$ cat config.mk
export PLATFORM = asap7
export DESIGN_NAME = reg_bank_writer
export DESIGN_NICKNAME = d
export VERILOG_FILES = /design/src/rtl/reg_bank_writer.sv
export SDC_FILE = /design/constraint.sdc
export NUM_CORES = 1
export LEC_CHECK = 0
export ABC_AREA = 1
export BUFFER_PORTS_ARGS = -buffer_cell BUFx2_ASAP7_75t_R
export CORE_ASPECT_RATIO = 1.4
export CORE_MARGIN = 1.5
export CORE_UTILIZATION = 40
export CORNER = TC
export CTS_CLUSTER_SIZE = 25
export DETAILED_ROUTE_END_ITERATION = 10
export GPL_TIMING_DRIVEN = 0
export PLACE_DENSITY = 0.68
export SETUP_SLACK_MARGIN = 50.0
export SLEW_MARGIN = 0
export SYNTH_ARGS = -nofsm -noshare
export SYNTH_HDL_FRONTEND = slang
export SYNTH_SLANG_ARGS = --single-unit
$ cat constraint.sdc
# times in ps, capacitances in fF
create_clock -name clk -period 1050 [get_ports clk]
set_clock_uncertainty 20 [all_clocks]
set_input_delay 210 -clock clk [delete_from_list [all_inputs] [get_ports clk]]
set_output_delay 210 -clock clk [all_outputs]
set_load 3 [all_outputs]
$ cat src/rtl/reg_bank_writer.sv
// Write side of the CPU register file.
// Holds sixteen 16-bit registers, accepts byte-enabled single-register writes
// over valid/ready, and provides a sequenced clear-all (one register per cycle).
// Optional build macro: REGBANK_R0_ZERO_EN -- r0 reads as zero, writes to it
// are acknowledged but dropped, and the clear sequence skips it.
module reg_bank_writer #(
  parameter int DATA_W   = 16,
  parameter int NUM_REGS = 16
) (
  input  logic              clk,
  input  logic              rst,
  input  logic              wr_valid,
  output logic              wr_ready,
  input  logic [3:0]        wr_sel,
  input  logic [DATA_W-1:0] wr_data,
  input  logic [1:0]        wr_be,
  output logic              wr_ack,
  input  logic              clr_req,
  output logic              clr_busy,
  output logic [DATA_W-1:0] r0,
  output logic [DATA_W-1:0] r1,
  output logic [DATA_W-1:0] r2,
  output logic [DATA_W-1:0] r3,
  output logic [DATA_W-1:0] r4,
  output logic [DATA_W-1:0] r5,
  output logic [DATA_W-1:0] r6,
  output logic [DATA_W-1:0] r7,
  output logic [DATA_W-1:0] r8,
  output logic [DATA_W-1:0] r9,
  output logic [DATA_W-1:0] r10,
  output logic [DATA_W-1:0] r11,
  output logic [DATA_W-1:0] r12,
  output logic [DATA_W-1:0] r13,
  output logic [DATA_W-1:0] r14,
  output logic [DATA_W-1:0] r15
);

  localparam logic [0:0] ST_IDLE  = 1'b0;
  localparam logic [0:0] ST_CLEAR = 1'b1;

`ifdef REGBANK_R0_ZERO_EN
  // r0 is hardwired, so neither writes nor the clear walk touch it.
  localparam logic [3:0] FIRST_CLR = 4'd1;
  localparam bit         R0_ZERO   = 1'b1;
`else
  localparam logic [3:0] FIRST_CLR = 4'd0;
  localparam bit         R0_ZERO   = 1'b0;
`endif

  logic [DATA_W-1:0] regs_q [NUM_REGS];
  logic [DATA_W-1:0] regs_d [NUM_REGS];
  logic [0:0]        state_q, state_d;
  logic [3:0]        idx_q, idx_d;
  logic              wr_ack_q;
  logic              accept;
  logic              sel_writable;

  // A pending clear request blocks a same-cycle write.
  assign wr_ready     = (state_q == ST_IDLE) && !clr_req;
  assign accept       = wr_valid && wr_ready;
  assign sel_writable = !(R0_ZERO && (wr_sel == 4'd0));

  // Next state of the clear sequencer.
  always_comb begin
    // NOTE: every variable gets a default before any branch, so no path leaves
    // it unassigned and no latch is inferred.
    state_d = state_q;
    idx_d   = idx_q;
    case (state_q)
      ST_IDLE: begin
        if (clr_req) begin
          state_d = ST_CLEAR;
          idx_d   = FIRST_CLR;
        end
      end
      ST_CLEAR: begin
        if (idx_q == 4'd15) begin
          state_d = ST_IDLE;
          idx_d   = 4'd0;
        end else begin
          idx_d = idx_q + 4'd1;
        end
      end
      default: begin
        state_d = ST_IDLE;
        idx_d   = 4'd0;
      end
    endcase
  end

  // Next register contents: byte-merged write or the current clear step.
  always_comb begin
    // NOTE: combinational blocks use blocking '=' so later statements see the
    // values assigned earlier in the same block.
    for (int i = 0; i < NUM_REGS; i++) begin
      regs_d[i] = regs_q[i];
    end
    if (accept && sel_writable) begin
      if (wr_be[0]) regs_d[wr_sel][7:0]        = wr_data[7:0];
      if (wr_be[1]) regs_d[wr_sel][DATA_W-1:8] = wr_data[DATA_W-1:8];
    end
    // Writes and clear steps are mutually exclusive: ready is low in CLEAR.
    if (state_q == ST_CLEAR) begin
      regs_d[idx_q] = '0;
    end
  end

  // State, index, acknowledge and register file flops.
  always_ff @(posedge clk or posedge rst) begin
    // NOTE: sequential blocks use non-blocking '<=' so all flops update from
    // the same pre-edge values. The register file is reset too: its contents
    // are architecturally visible and must read as zero after reset.
    if (rst) begin
      state_q  <= ST_IDLE;
      idx_q    <= 4'd0;
      wr_ack_q <= 1'b0;
      for (int i = 0; i < NUM_REGS; i++) begin
        regs_q[i] <= '0;
      end
    end else begin
      state_q  <= state_d;
      idx_q    <= idx_d;
      wr_ack_q <= accept;
      for (int i = 0; i < NUM_REGS; i++) begin
        regs_q[i] <= regs_d[i];
      end
    end
  end

  assign wr_ack   = wr_ack_q;
  assign clr_busy = (state_q == ST_CLEAR);

`ifdef REGBANK_R0_ZERO_EN
  assign r0 = '0;
`else
  assign r0 = regs_q[0];
`endif
  assign r1  = regs_q[1];
  assign r2  = regs_q[2];
  assign r3  = regs_q[3];
  assign r4  = regs_q[4];
  assign r5  = regs_q[5];
  assign r6  = regs_q[6];
  assign r7  = regs_q[7];
  assign r8  = regs_q[8];
  assign r9  = regs_q[9];
  assign r10 = regs_q[10];
  assign r11 = regs_q[11];
  assign r12 = regs_q[12];
  assign r13 = regs_q[13];
  assign r14 = regs_q[14];
  assign r15 = regs_q[15];

endmodule

==> impl_metrics.py, run 1 <==
metrics = {
    "status": {
        "outcome": "finished clean",
    },
    "cells_and_area": {
        "drive_gt1_share_pct": 23.2,
        "layout_common_cells": "BUFx2, INVx1, DFFASRHQNx1, TIEHIx1, OAI21x1",
        "layout.nets": 2125,
        "final_util_pct": 48.5,
        "layout_commonest_cell": "BUFx2",
        "fill_cells": 2903,
        "antenna_cells": 0,
        "area.growth.synth_to_final_pct": 20.0,
    },
    "min_path": {
        "min_path_cells": 3,
        "hold_path_end": "r3[15]",
        "hp-class": "flop to flop",
        "worstHoldStart": "r3[15]",
    },
    "cts": {
        "numCtsBuffers": 16,
        "cts_sinks": 262,
        "cts_buffer_depth": 3,
        "cts_resized": 0,
        "path_clk_slew_ps": 21,
        "postCtsSetupBuffers": 0,
        "clk_latency_ps": 86,
        "h-tree-depth": 1,
        "cts_hold_buf": 0,
        "root_buffer": "BUFx8",
        "cts_tree": "built",
    },
    "timing": {
        "slew_viol_final": 0,
        "period_needed_ps": 518,
        "holdWs_ps": 46.6,
        "setup_viol": 0,
        "tightest_slew_ps": 107,
        "slew_headroom_pct": 66.6,
        "fmax_ghz": 1.93,
        "rsz0062_at_grt": "false",
        "fin_ws_ps": 532,
        "setup_tns_ps": 0,
        "layout_worst_path_cycle_share_pct": 49.4,
        "hold_viol_final": 0,
    },
    "power_and_ir_drop": {
        "p_switching_mw": 0.287,
        "finalPower_mw": 0.670,
        "comb_power_share_pct": 34.0,
        "ir_worst_vdd_mv": 1.36,
        "clockPowerShare_pct": 35.2,
        "power.leakage_nw": 224,
        "p_int_mw": 0.383,
        "swShare_pct": 42.8,
        "pwr-share-seq_pct": 30.8,
        "pwr_density_cell_nw_per_um2": 2430,
    },
    "routing": {
        "routedWlPerCell_um": 2.77,
        "viasPerCell": 7.05,
        "route.m4.wl_um": 624,
        "wl_m3_um": 3340,
        "wl_um": 6420,
        "first_iter_violations": 232,
        "drc_errors": 0,
        "drtPass1Iterations": 4,
        "vias": 16338,
        "postRouteAntennaNets": 0,
        "routedLengthm2_um": 2220,
    },
    "yosys": {
        "synthesis.area_um2": 229,
        "yosysTopAreaCellShare_pct": 43.3,
        "synth.yosys.seq_area_share_pct": 43.3,
        "synth_area_leaders": "DFFASRHQNx1, NAND3x1, OAI21x1, AOI21x1, INVx1",
        "synth_seq_cells": 262,
        "syn_inst": 1547,
        "avgSynthCellArea_um2": 0.148,
        "post_synth_num_cell_types": 27,
        "yosys.area.top_type": "DFFASRHQNx1",
        "synth_warnings": 1,
    },
    "floorplanning": {
        "core.rowCount": 104,
        "start_util_pct": 40.4,
        "die_y_um": 31.3,
        "dieArea_um2": 728,
        "core_area_um2": 567,
        "die_x_um": 23.2,
        "ios": 285,
    },
    "setup_path": {
        "cp_max_fo": 7,
        "r2r_slack_ps": 724,
        "endpoint_kind": "output pin",
        "timing.rr.end": "r4[11]",
        "rr_worst_depth": 6,
        "cp.arrival_ps": 288,
        "cp.required_ps": 820,
        "rr_startpoint": "idx_q[3]",
        "critical_path_class": "primary input to output pin",
        "critPathLaunchType": "primary input",
    },
    "placed_design": {
        "pre_cts_slack_ps": 531,
        "portBuffers": 268,
        "place.gp.congestion": 0.589,
        "dpl.hpwl_um": 4940,
    },
    "grt": {
        "grt.total_usage_pct": 10.4,
        "grt_max_degree": 58,
        "grt_pass1_wl_um": 9310,
        "grt_overflow_total": 0,
        "grt_pass1_vias": 15023,
    },
    "job": {
        "max-cap-violations": 0,
    },
}
## metrics by stage
step | std cells | area (um^2)
after floorplan | 1808 | 241
final | 2317 | 275
after global routing | 2317 | 275
after global placement | 2284 | 266
after detailed placement | 2289 | 269
after CTS | 2317 | 275
## cells in the mapped netlist
library cell / n
BUFx6f: 17
OR3x1: 2
AND2x2: 13
BUFx12f: 1
DFFASRHQNx1: 262
AO21x1: 3
AND3x1: 19
NAND3x2: 1
AOI21x1: 247
NAND2x2: 11
NOR2x2: 4
INVx2: 18
NOR2x1: 23
BUFx4f: 6
NOR3x1: 1
OAI21x1: 256
AOI22x1: 1
OA21x2: 1
AND4x1: 1
NAND3x1: 197
BUFx2: 87
NAND2x1: 67
INVx1: 278
BUFx3: 28
INVx5: 1
AO32x1: 1
TIEHIx1: 1
## cells by family (layout without fill, tap and decap cells)
kind of cell | after synthesis | after routing | synth area share [%]
AO/OA/AOI/OAI | 509 | 509 | 25.9
buffers and inverters | 436 | 737 | 11.1
AND/OR/NAND/NOR | 339 | 339 | 19.7
flip-flops | 262 | 262 | 43.3
other | 1 | 262 | 0.0191
## layer usage
metal | global-route usage (%) | vias to the layer above | part of all wire [%]
M1 | - | 5788 | -
M4 | 2.90 | 184 | 9.7
M6 | 0 | 0 | 0
M5 | 2.42 | 0 | 3.6
M2 | 22.4 | 9384 | 35
M7 | 0 | - | 0
M3 | 22.7 | 982 | 52
## worst max-delay path: stages
cell and delay (ps):
BUFx2 19, NOR2x2 25, BUFx2 33
## worst max-delay path by stage
stage               end  slack, ps  cells after the start  startpoint
2_1_floorplan  clr_busy         97                      1         rst
5_1_grt        wr_ready        529                      3     clr_req
3_5_place_dp   wr_ready        531                      3     clr_req
3_3_place_gp     r9[12]       -173                      2         rst
6_report       wr_ready        532                      3     clr_req
4_1_cts        wr_ready        531                      3     clr_req
## cell type report
class | count | area (um^2) | share of cell area, %
flip-flops and latches | 262 | 99.3 | 36.1
clock inverters | 5 | 0.525 | 0.191
clock buffers | 23 | 6.05 | 2.20
repair buffers | 273 | 21.7 | 7.89
tie cells | 262 | 11.5 | 4.16
multi-input cells | 848 | 104 | 38.0
plain buffers | 139 | 12.2 | 4.44
well taps | 208 | 6.07 | 2.20
inverters | 297 | 13.4 | 4.85
## power by group through the flow
stage,sequential (mW),combinational (mW),clock [mW]
global route,0.207,0.238,0.245
global placement,0.212,0.223,0
floorplan,0.211,0.176,0
detailed placement,0.211,0.228,0
finish,0.207,0.227,0.236
CTS,0.207,0.228,0.237
(Power assumes the default switching activity.)
==> run 2, diff against run 1 <==
--- a/config.mk
+++ b/config.mk
@@ -14,7 +14,7 @@
 export CTS_CLUSTER_SIZE = 25
 export DETAILED_ROUTE_END_ITERATION = 10
 export GPL_TIMING_DRIVEN = 0
-export PLACE_DENSITY = 0.68
+export PLACE_DENSITY = 0.71
 export SETUP_SLACK_MARGIN = 50.0
 export SLEW_MARGIN = 0
 export SYNTH_ARGS = -nofsm -noshare
==> constraint.sdc (replaced) <==
# times in ps, capacitances in fF
create_clock -name clk -period 470 [get_ports clk]
set_clock_uncertainty 20 [all_clocks]
set_input_delay 94 -clock clk [delete_from_list [all_inputs] [get_ports clk]]
set_output_delay 94 -clock clk [all_outputs]
set_load 3 [all_outputs]
==> run 2 against run 1 <==
  * Sequential power grew 120%
  * First-iteration DRC count shrank 2.2%
  * Register-to-register slack lost 590 ps
  * Largest cell class unchanged
  * Combinational power grew 120%
  * Clock-buffer cell count shrank 2
==> impl_metrics.py, run 2 (synthesized netlist as in run 1, its figures left out) <==
metrics = {
    "routing": {
        "wl_m3_um": 3360,
        "vias": 16351,
        "drc_errors": 0,
        "postRouteAntennaNets": 0,
        "wl_um": 6390,
        "routedWlPerCell_um": 2.76,
        "drtPass1Iterations": 3,
        "viasPerCell": 7.06,
        "first_iter_violations": 227,
        "route.m4.wl_um": 656,
        "routedLengthm2_um": 2150,
    },
    "grt": {
        "grt.total_usage_pct": 10.4,
        "grt_use_m4_pct": 3.18,
        "m3_usage_pct": 23.0,
        "m2_usage_pct": 21.9,
        "grt_pass1_wl_um": 9290,
        "grt_max_degree": 96,
        "grt_overflow_total": 0,
        "grt_pass1_vias": 15138,
        "busiest_layer": "M3",
    },
    "timing": {
        "slew_headroom_pct": 41.7,
        "setup_tns_ps": 0,
        "period_needed_ps": 370,
        "fmax_ghz": 2.70,
        "hold_viol_final": 0,
        "layout_worst_path_cycle_share_pct": 78.7,
        "setup_viol": 0,
        "rsz0062_at_grt": "false",
        "slew_viol_final": 0,
        "tightest_slew_ps": 187,
    },
    "power_and_ir_drop": {
        "swShare_pct": 43.6,
        "p_int_mw": 0.832,
        "comb_power_share_pct": 34.3,
        "pwr-share-seq_pct": 31.3,
        "power.leakage_nw": 222,
        "p_switching_mw": 0.643,
        "pwr_density_cell_nw_per_um2": 5380,
        "finalPower_mw": 1.48,
        "clockPowerShare_pct": 34.5,
        "ir_worst_vdd_mv": 2.63,
    },
    "min_path": {
        "hp-class": "primary input to async pin",
    },
    "status": {
        "outcome": "finished clean",
    },
    "setup_path": {
        "timing.rr.end": "r4[15]",
        "rr_startpoint": "idx_q[3]",
        "r2r_slack_ps": 138,
        "cp.arrival_ps": 256,
        "critical_path_class": "flop to output pin",
        "cp.required_ps": 356,
        "cp_max_fo": 10,
        "setup.worst_path.start": "clr_busy",
        "critPathLaunchType": "flop",
        "rr_worst_depth": 6,
        "crit_path_top_delay_cell": "DFFASRHQNx1",
        "max_stage_delay_ps": 61,
        "endpoint_kind": "output pin",
        "crit_chain": "BUFx6f -> INVx5 -> NOR2x2 -> BUFx2",
        "cp-endpoint": "wr_ready",
    },
    "cts": {
        "path_clk_slew_ps": 18,
        "cts_buffer_depth": 3,
        "cts_sinks": 262,
        "clk_latency_ps": 90,
        "numCtsBuffers": 16,
        "root_buffer": "BUFx8",
        "cts_tree": "built",
        "cts_resized": 0,
        "h-tree-depth": 1,
    },
    "cells_and_area": {
        "layout_commonest_cell": "BUFx2",
        "final_util_pct": 48.4,
        "drive_gt1_share_pct": 23.2,
        "fill_cells": 2845,
        "layout_common_cells": "BUFx2, INVx1, DFFASRHQNx1, TIEHIx1, OAI21x1",
        "area.growth.synth_to_final_pct": 19.6,
        "antenna_cells": 0,
        "layout.nets": 2124,
    },
    "placed_design": {
        "place.gp.congestion": 0.576,
        "dpl.hpwl_um": 4920,
        "portBuffers": 268,
    },
    "floorplanning": {
        "start_util_pct": 40.4,
        "die_y_um": 31.3,
        "core.rowCount": 104,
        "core_area_um2": 567,
        "ios": 285,
        "die_x_um": 23.2,
        "dieArea_um2": 728,
    },
    "job": {
        "max-cap-violations": 0,
    },
}
-- run 2: final cells by class --
cell class | instances | area, um^2 | share of cell area (%)
multi-input combinational | 848 | 104 | 38.1
sequential | 262 | 99.3 | 36.2
timing repair buffer | 272 | 20.9 | 7.63
inverter | 297 | 13.4 | 4.89
buffer | 139 | 12.2 | 4.46
tie | 262 | 11.5 | 4.18
tap | 208 | 6.07 | 2.21
clock buffer | 21 | 5.53 | 2.01
clock inverter | 6 | 0.904 | 0.330
-- run 2: worst min path at each step --
stage / to / slack [ps] / depth (start not counted) / from
3_5_place_dp: r1[4] / 48 / 3 / r1[4]
2_1_floorplan: idx_q[3] / 47 / 1 / idx_q[3]
3_3_place_gp: r3[13] / 47 / 3 / r3[13]
4_1_cts: r3[8] / 2 / 3 / rst
6_report: r3[9] / 6 / 3 / rst
5_1_grt: r3[9] / 0.5 / 3 / rst
-- run 2: metrics by stage --
step	hold WS [ps]	std cells	instance area, um^2	setup slack (ps)
global route	0.469	2315	274	88.9
finish	6.43	2315	274	99.9
floorplan	47.0	1808	241	126
detailed placement	47.8	2287	268	103
CTS	2.00	2315	274	98.1
global placement	47.5	2284	266	0.547
-- run 2: worst max-delay path, delay by kind of cell, from the launching register on --
family,cells,cell delay [ps]
and+or+nand+nor,1,24
DFF,1,61
buffers and inverters,3,77
-- run 2: metal layers --
metal	vias up	share of wire, %
M2	9349	34
M4	162	10
M1	5784	-
M3	1052	53
M6	2	0
M5	2	3.4
M7	-	0
-- run 2: what timing repair did --
item / 4_1_cts / 5_1_grt
hold buffers: 1 / 0
endpoints found under the hold margin: 3 / 0
setup buffers: 0 / 0
setup endpoints to repair: 0 / 0
-- run 2: power by group through the flow --
stage,clock (mW),combinational (mW),sequential (mW)
after global placement,0,0.497,0.472
after global routing,0.532,0.529,0.463
after CTS,0.511,0.507,0.462
after floorplan,0,0.392,0.470
after detailed placement,0,0.506,0.472
final,0.509,0.505,0.461
==> run 3, diff against run 2 <==
==> constraint.sdc (replaced) <==
# times in ps, capacitances in fF
create_clock -name clk -period 310 [get_ports clk]
set_clock_uncertainty 20 [all_clocks]
set_input_delay 62 -clock clk [delete_from_list [all_inputs] [get_ports clk]]
set_output_delay 62 -clock clk [all_outputs]
set_load 3 [all_outputs]
==> run 3 against run 2 <==
  * Cell area rose by 24%
  * Power grew 79%
  * The run now ends with negative setup slack unresolved
  * Global-route usage rose by 1.0 points
  * Critical path depth rose by 6
  * Combinational power rose by 130%
  * Worst setup slack worse by 100 ps
==> impl_metrics.py, run 3 (synthesized netlist as in run 1, its figures left out) <==
metrics = {
    "floorplanning": {
        "ios": 285,
        "die_x_um": 23.2,
        "dieArea_um2": 728,
        "core.rowCount": 104,
        "start_util_pct": 40.4,
        "core_area_um2": 567,
        "die_y_um": 31.3,
    },
    "routing": {
        "wl_um": 7210,
        "drtPass1Iterations": 4,
        "vias": 17641,
        "first_iter_violations": 300,
        "viasPerCell": 6.95,
        "postRouteAntennaNets": 0,
        "drc_errors": 0,
        "routedWlPerCell_um": 2.84,
    },
    "setup_path": {
        "rr_startpoint": "clr_busy",
        "r2r_slack_ps": -1,
        "critical_path_class": "flop to flop",
        "cp_max_fo": 7,
        "endpoint_kind": "flop",
        "cp.required_ps": 354,
        "cp.arrival_ps": 355,
        "critPathLaunchType": "flop",
        "timing.rr.end": "r7[10]",
        "rr_worst_depth": 10,
    },
    "timing": {
        "rsz0062_at_grt": "true",
        "period_needed_ps": 311,
        "tightest_slew_ps": 221,
        "slew_viol_final": 0,
        "slew_headroom_pct": 31.0,
        "layout_worst_path_cycle_share_pct": 100,
        "fmax_ghz": 3.21,
        "holdWs_ps": 2.77,
        "hold_viol_final": 0,
        "fin_ws_ps": -1.35,
        "setup_tns_ps": -4.32,
        "setup_viol": 7,
    },
    "cts": {
        "numCtsBuffers": 16,
        "clk_latency_ps": 86,
        "h-tree-depth": 1,
        "cts_tree": "built",
        "cts_sinks": 262,
        "root_buffer": "BUFx8",
        "path_clk_slew_ps": 18,
        "cts_buffer_depth": 3,
    },
    "cells_and_area": {
        "area.growth.synth_to_final_pct": 48.7,
        "fin_cells": 2539,
        "final_area_um2": 341,
        "antenna_cells": 0,
        "fill_cells": 2533,
        "drive_gt1_share_pct": 43.1,
        "layout_common_cells": "DFFASRHQNx1, TIEHIx1, OAI21x1",
        "layout.nets": 2347,
    },
    "grt": {
        "grt_pass1_wl_um": 10100,
        "grt_pass1_vias": 15979,
        "grt_max_degree": 91,
        "grt.total_usage_pct": 11.4,
        "grt_overflow_total": 0,
    },
    "job": {
        "max-cap-violations": 0,
    },
    "power_and_ir_drop": {
        "pwr_density_cell_nw_per_um2": 7730,
        "ir_worst_vdd_mv": 4.56,
        "power.leakage_nw": 382,
        "finalPower_mw": 2.64,
    },
    "placed_design": {
        "placed_cells": 2286,
        "place_area_um2": 271,
        "portBuffers": 268,
        "dpl.hpwl_um": 4960,
        "place.gp.congestion": 0.577,
    },
    "status": {
        "violations": "negative setup slack",
        "outcome": "finished, violations left",
    },
    "min_path": {
        "hp-class": "primary input to async pin",
    },
}
-- run 3: cell type report --
cell class | count | area [um^2] | share of cell area (%)
timing repair buffer | 495 | 59.2 | 17.4
tap | 208 | 6.07 | 1.78
inverter | 297 | 15.9 | 4.66
clock inverter | 5 | 0.423 | 0.124
sequential | 262 | 99.3 | 29.1
clock buffer | 23 | 5.95 | 1.74
buffer | 139 | 21.1 | 6.19
tie | 262 | 11.5 | 3.36
multi-input combinational | 848 | 122 | 35.7
-- run 3: per-layer routing --
layer  vias to the layer above  routed length (um)  GRT usage, %
M7                           -                   0             0
M5                           4                 309          2.74
M6                           4                   0             0
M1                        6117                   -             -
M4                         194                 656          3.32
M3                        1082                3920          25.9
M2                       10240                2330          23.1
-- run 3: worst max-delay path, cell delays in order, from the launching register on --
cell	delay, ps
DFFASRHQNx1	62
BUFx6f	25
INVx6	9
NOR2x2	18
NAND3x2	27
BUFx6f	23
BUFx6f	17
BUFx12f	19
BUFx12f	25
OAI21x1	11
AOI21x1	13
-- run 3: stage by stage --
stage	utilization [%]	worst slack [ps]
2_1_floorplan	-	26.2
3_3_place_gp	47.6	-53.3
3_5_place_dp	47.8	-27.0
4_1_cts	55.6	-0.806
5_1_grt	60.2	-5.11
6_report	60.2	-1.35
-- run 3: how the worst max path moves through the flow --
stage / slack [ps] / cells after the start / from / to
6_report: -1 / 10 / clr_busy / r7[10]
2_1_floorplan: 26 / 8 / clr_busy / r1[10]
5_1_grt: -5 / 4 / clr_busy / wr_ready
4_1_cts: -0.8 / 4 / clr_busy / wr_ready
3_3_place_gp: -53 / 2 / rst / r9[2]
3_5_place_dp: -27 / 8 / clr_req / r7[10]
-- run 3: report_power, final --
| part | switching (mW) | internal [mW] |
|---|---|---|
| sequential | 0.0322 | 0.672 |
| combinational | 0.687 | 0.460 |
| clock | 0.376 | 0.408 |
| total | 1.09 | 1.54 |
-- run 3: timing repair --
item	CTS	global route
pin swaps	78	75
gates cloned	34	2
setup endpoints to repair	509	515
resized for setup	470	399
setup buffers	79	106
endpoints found under the hold margin	86	0
hold buffers	4	0
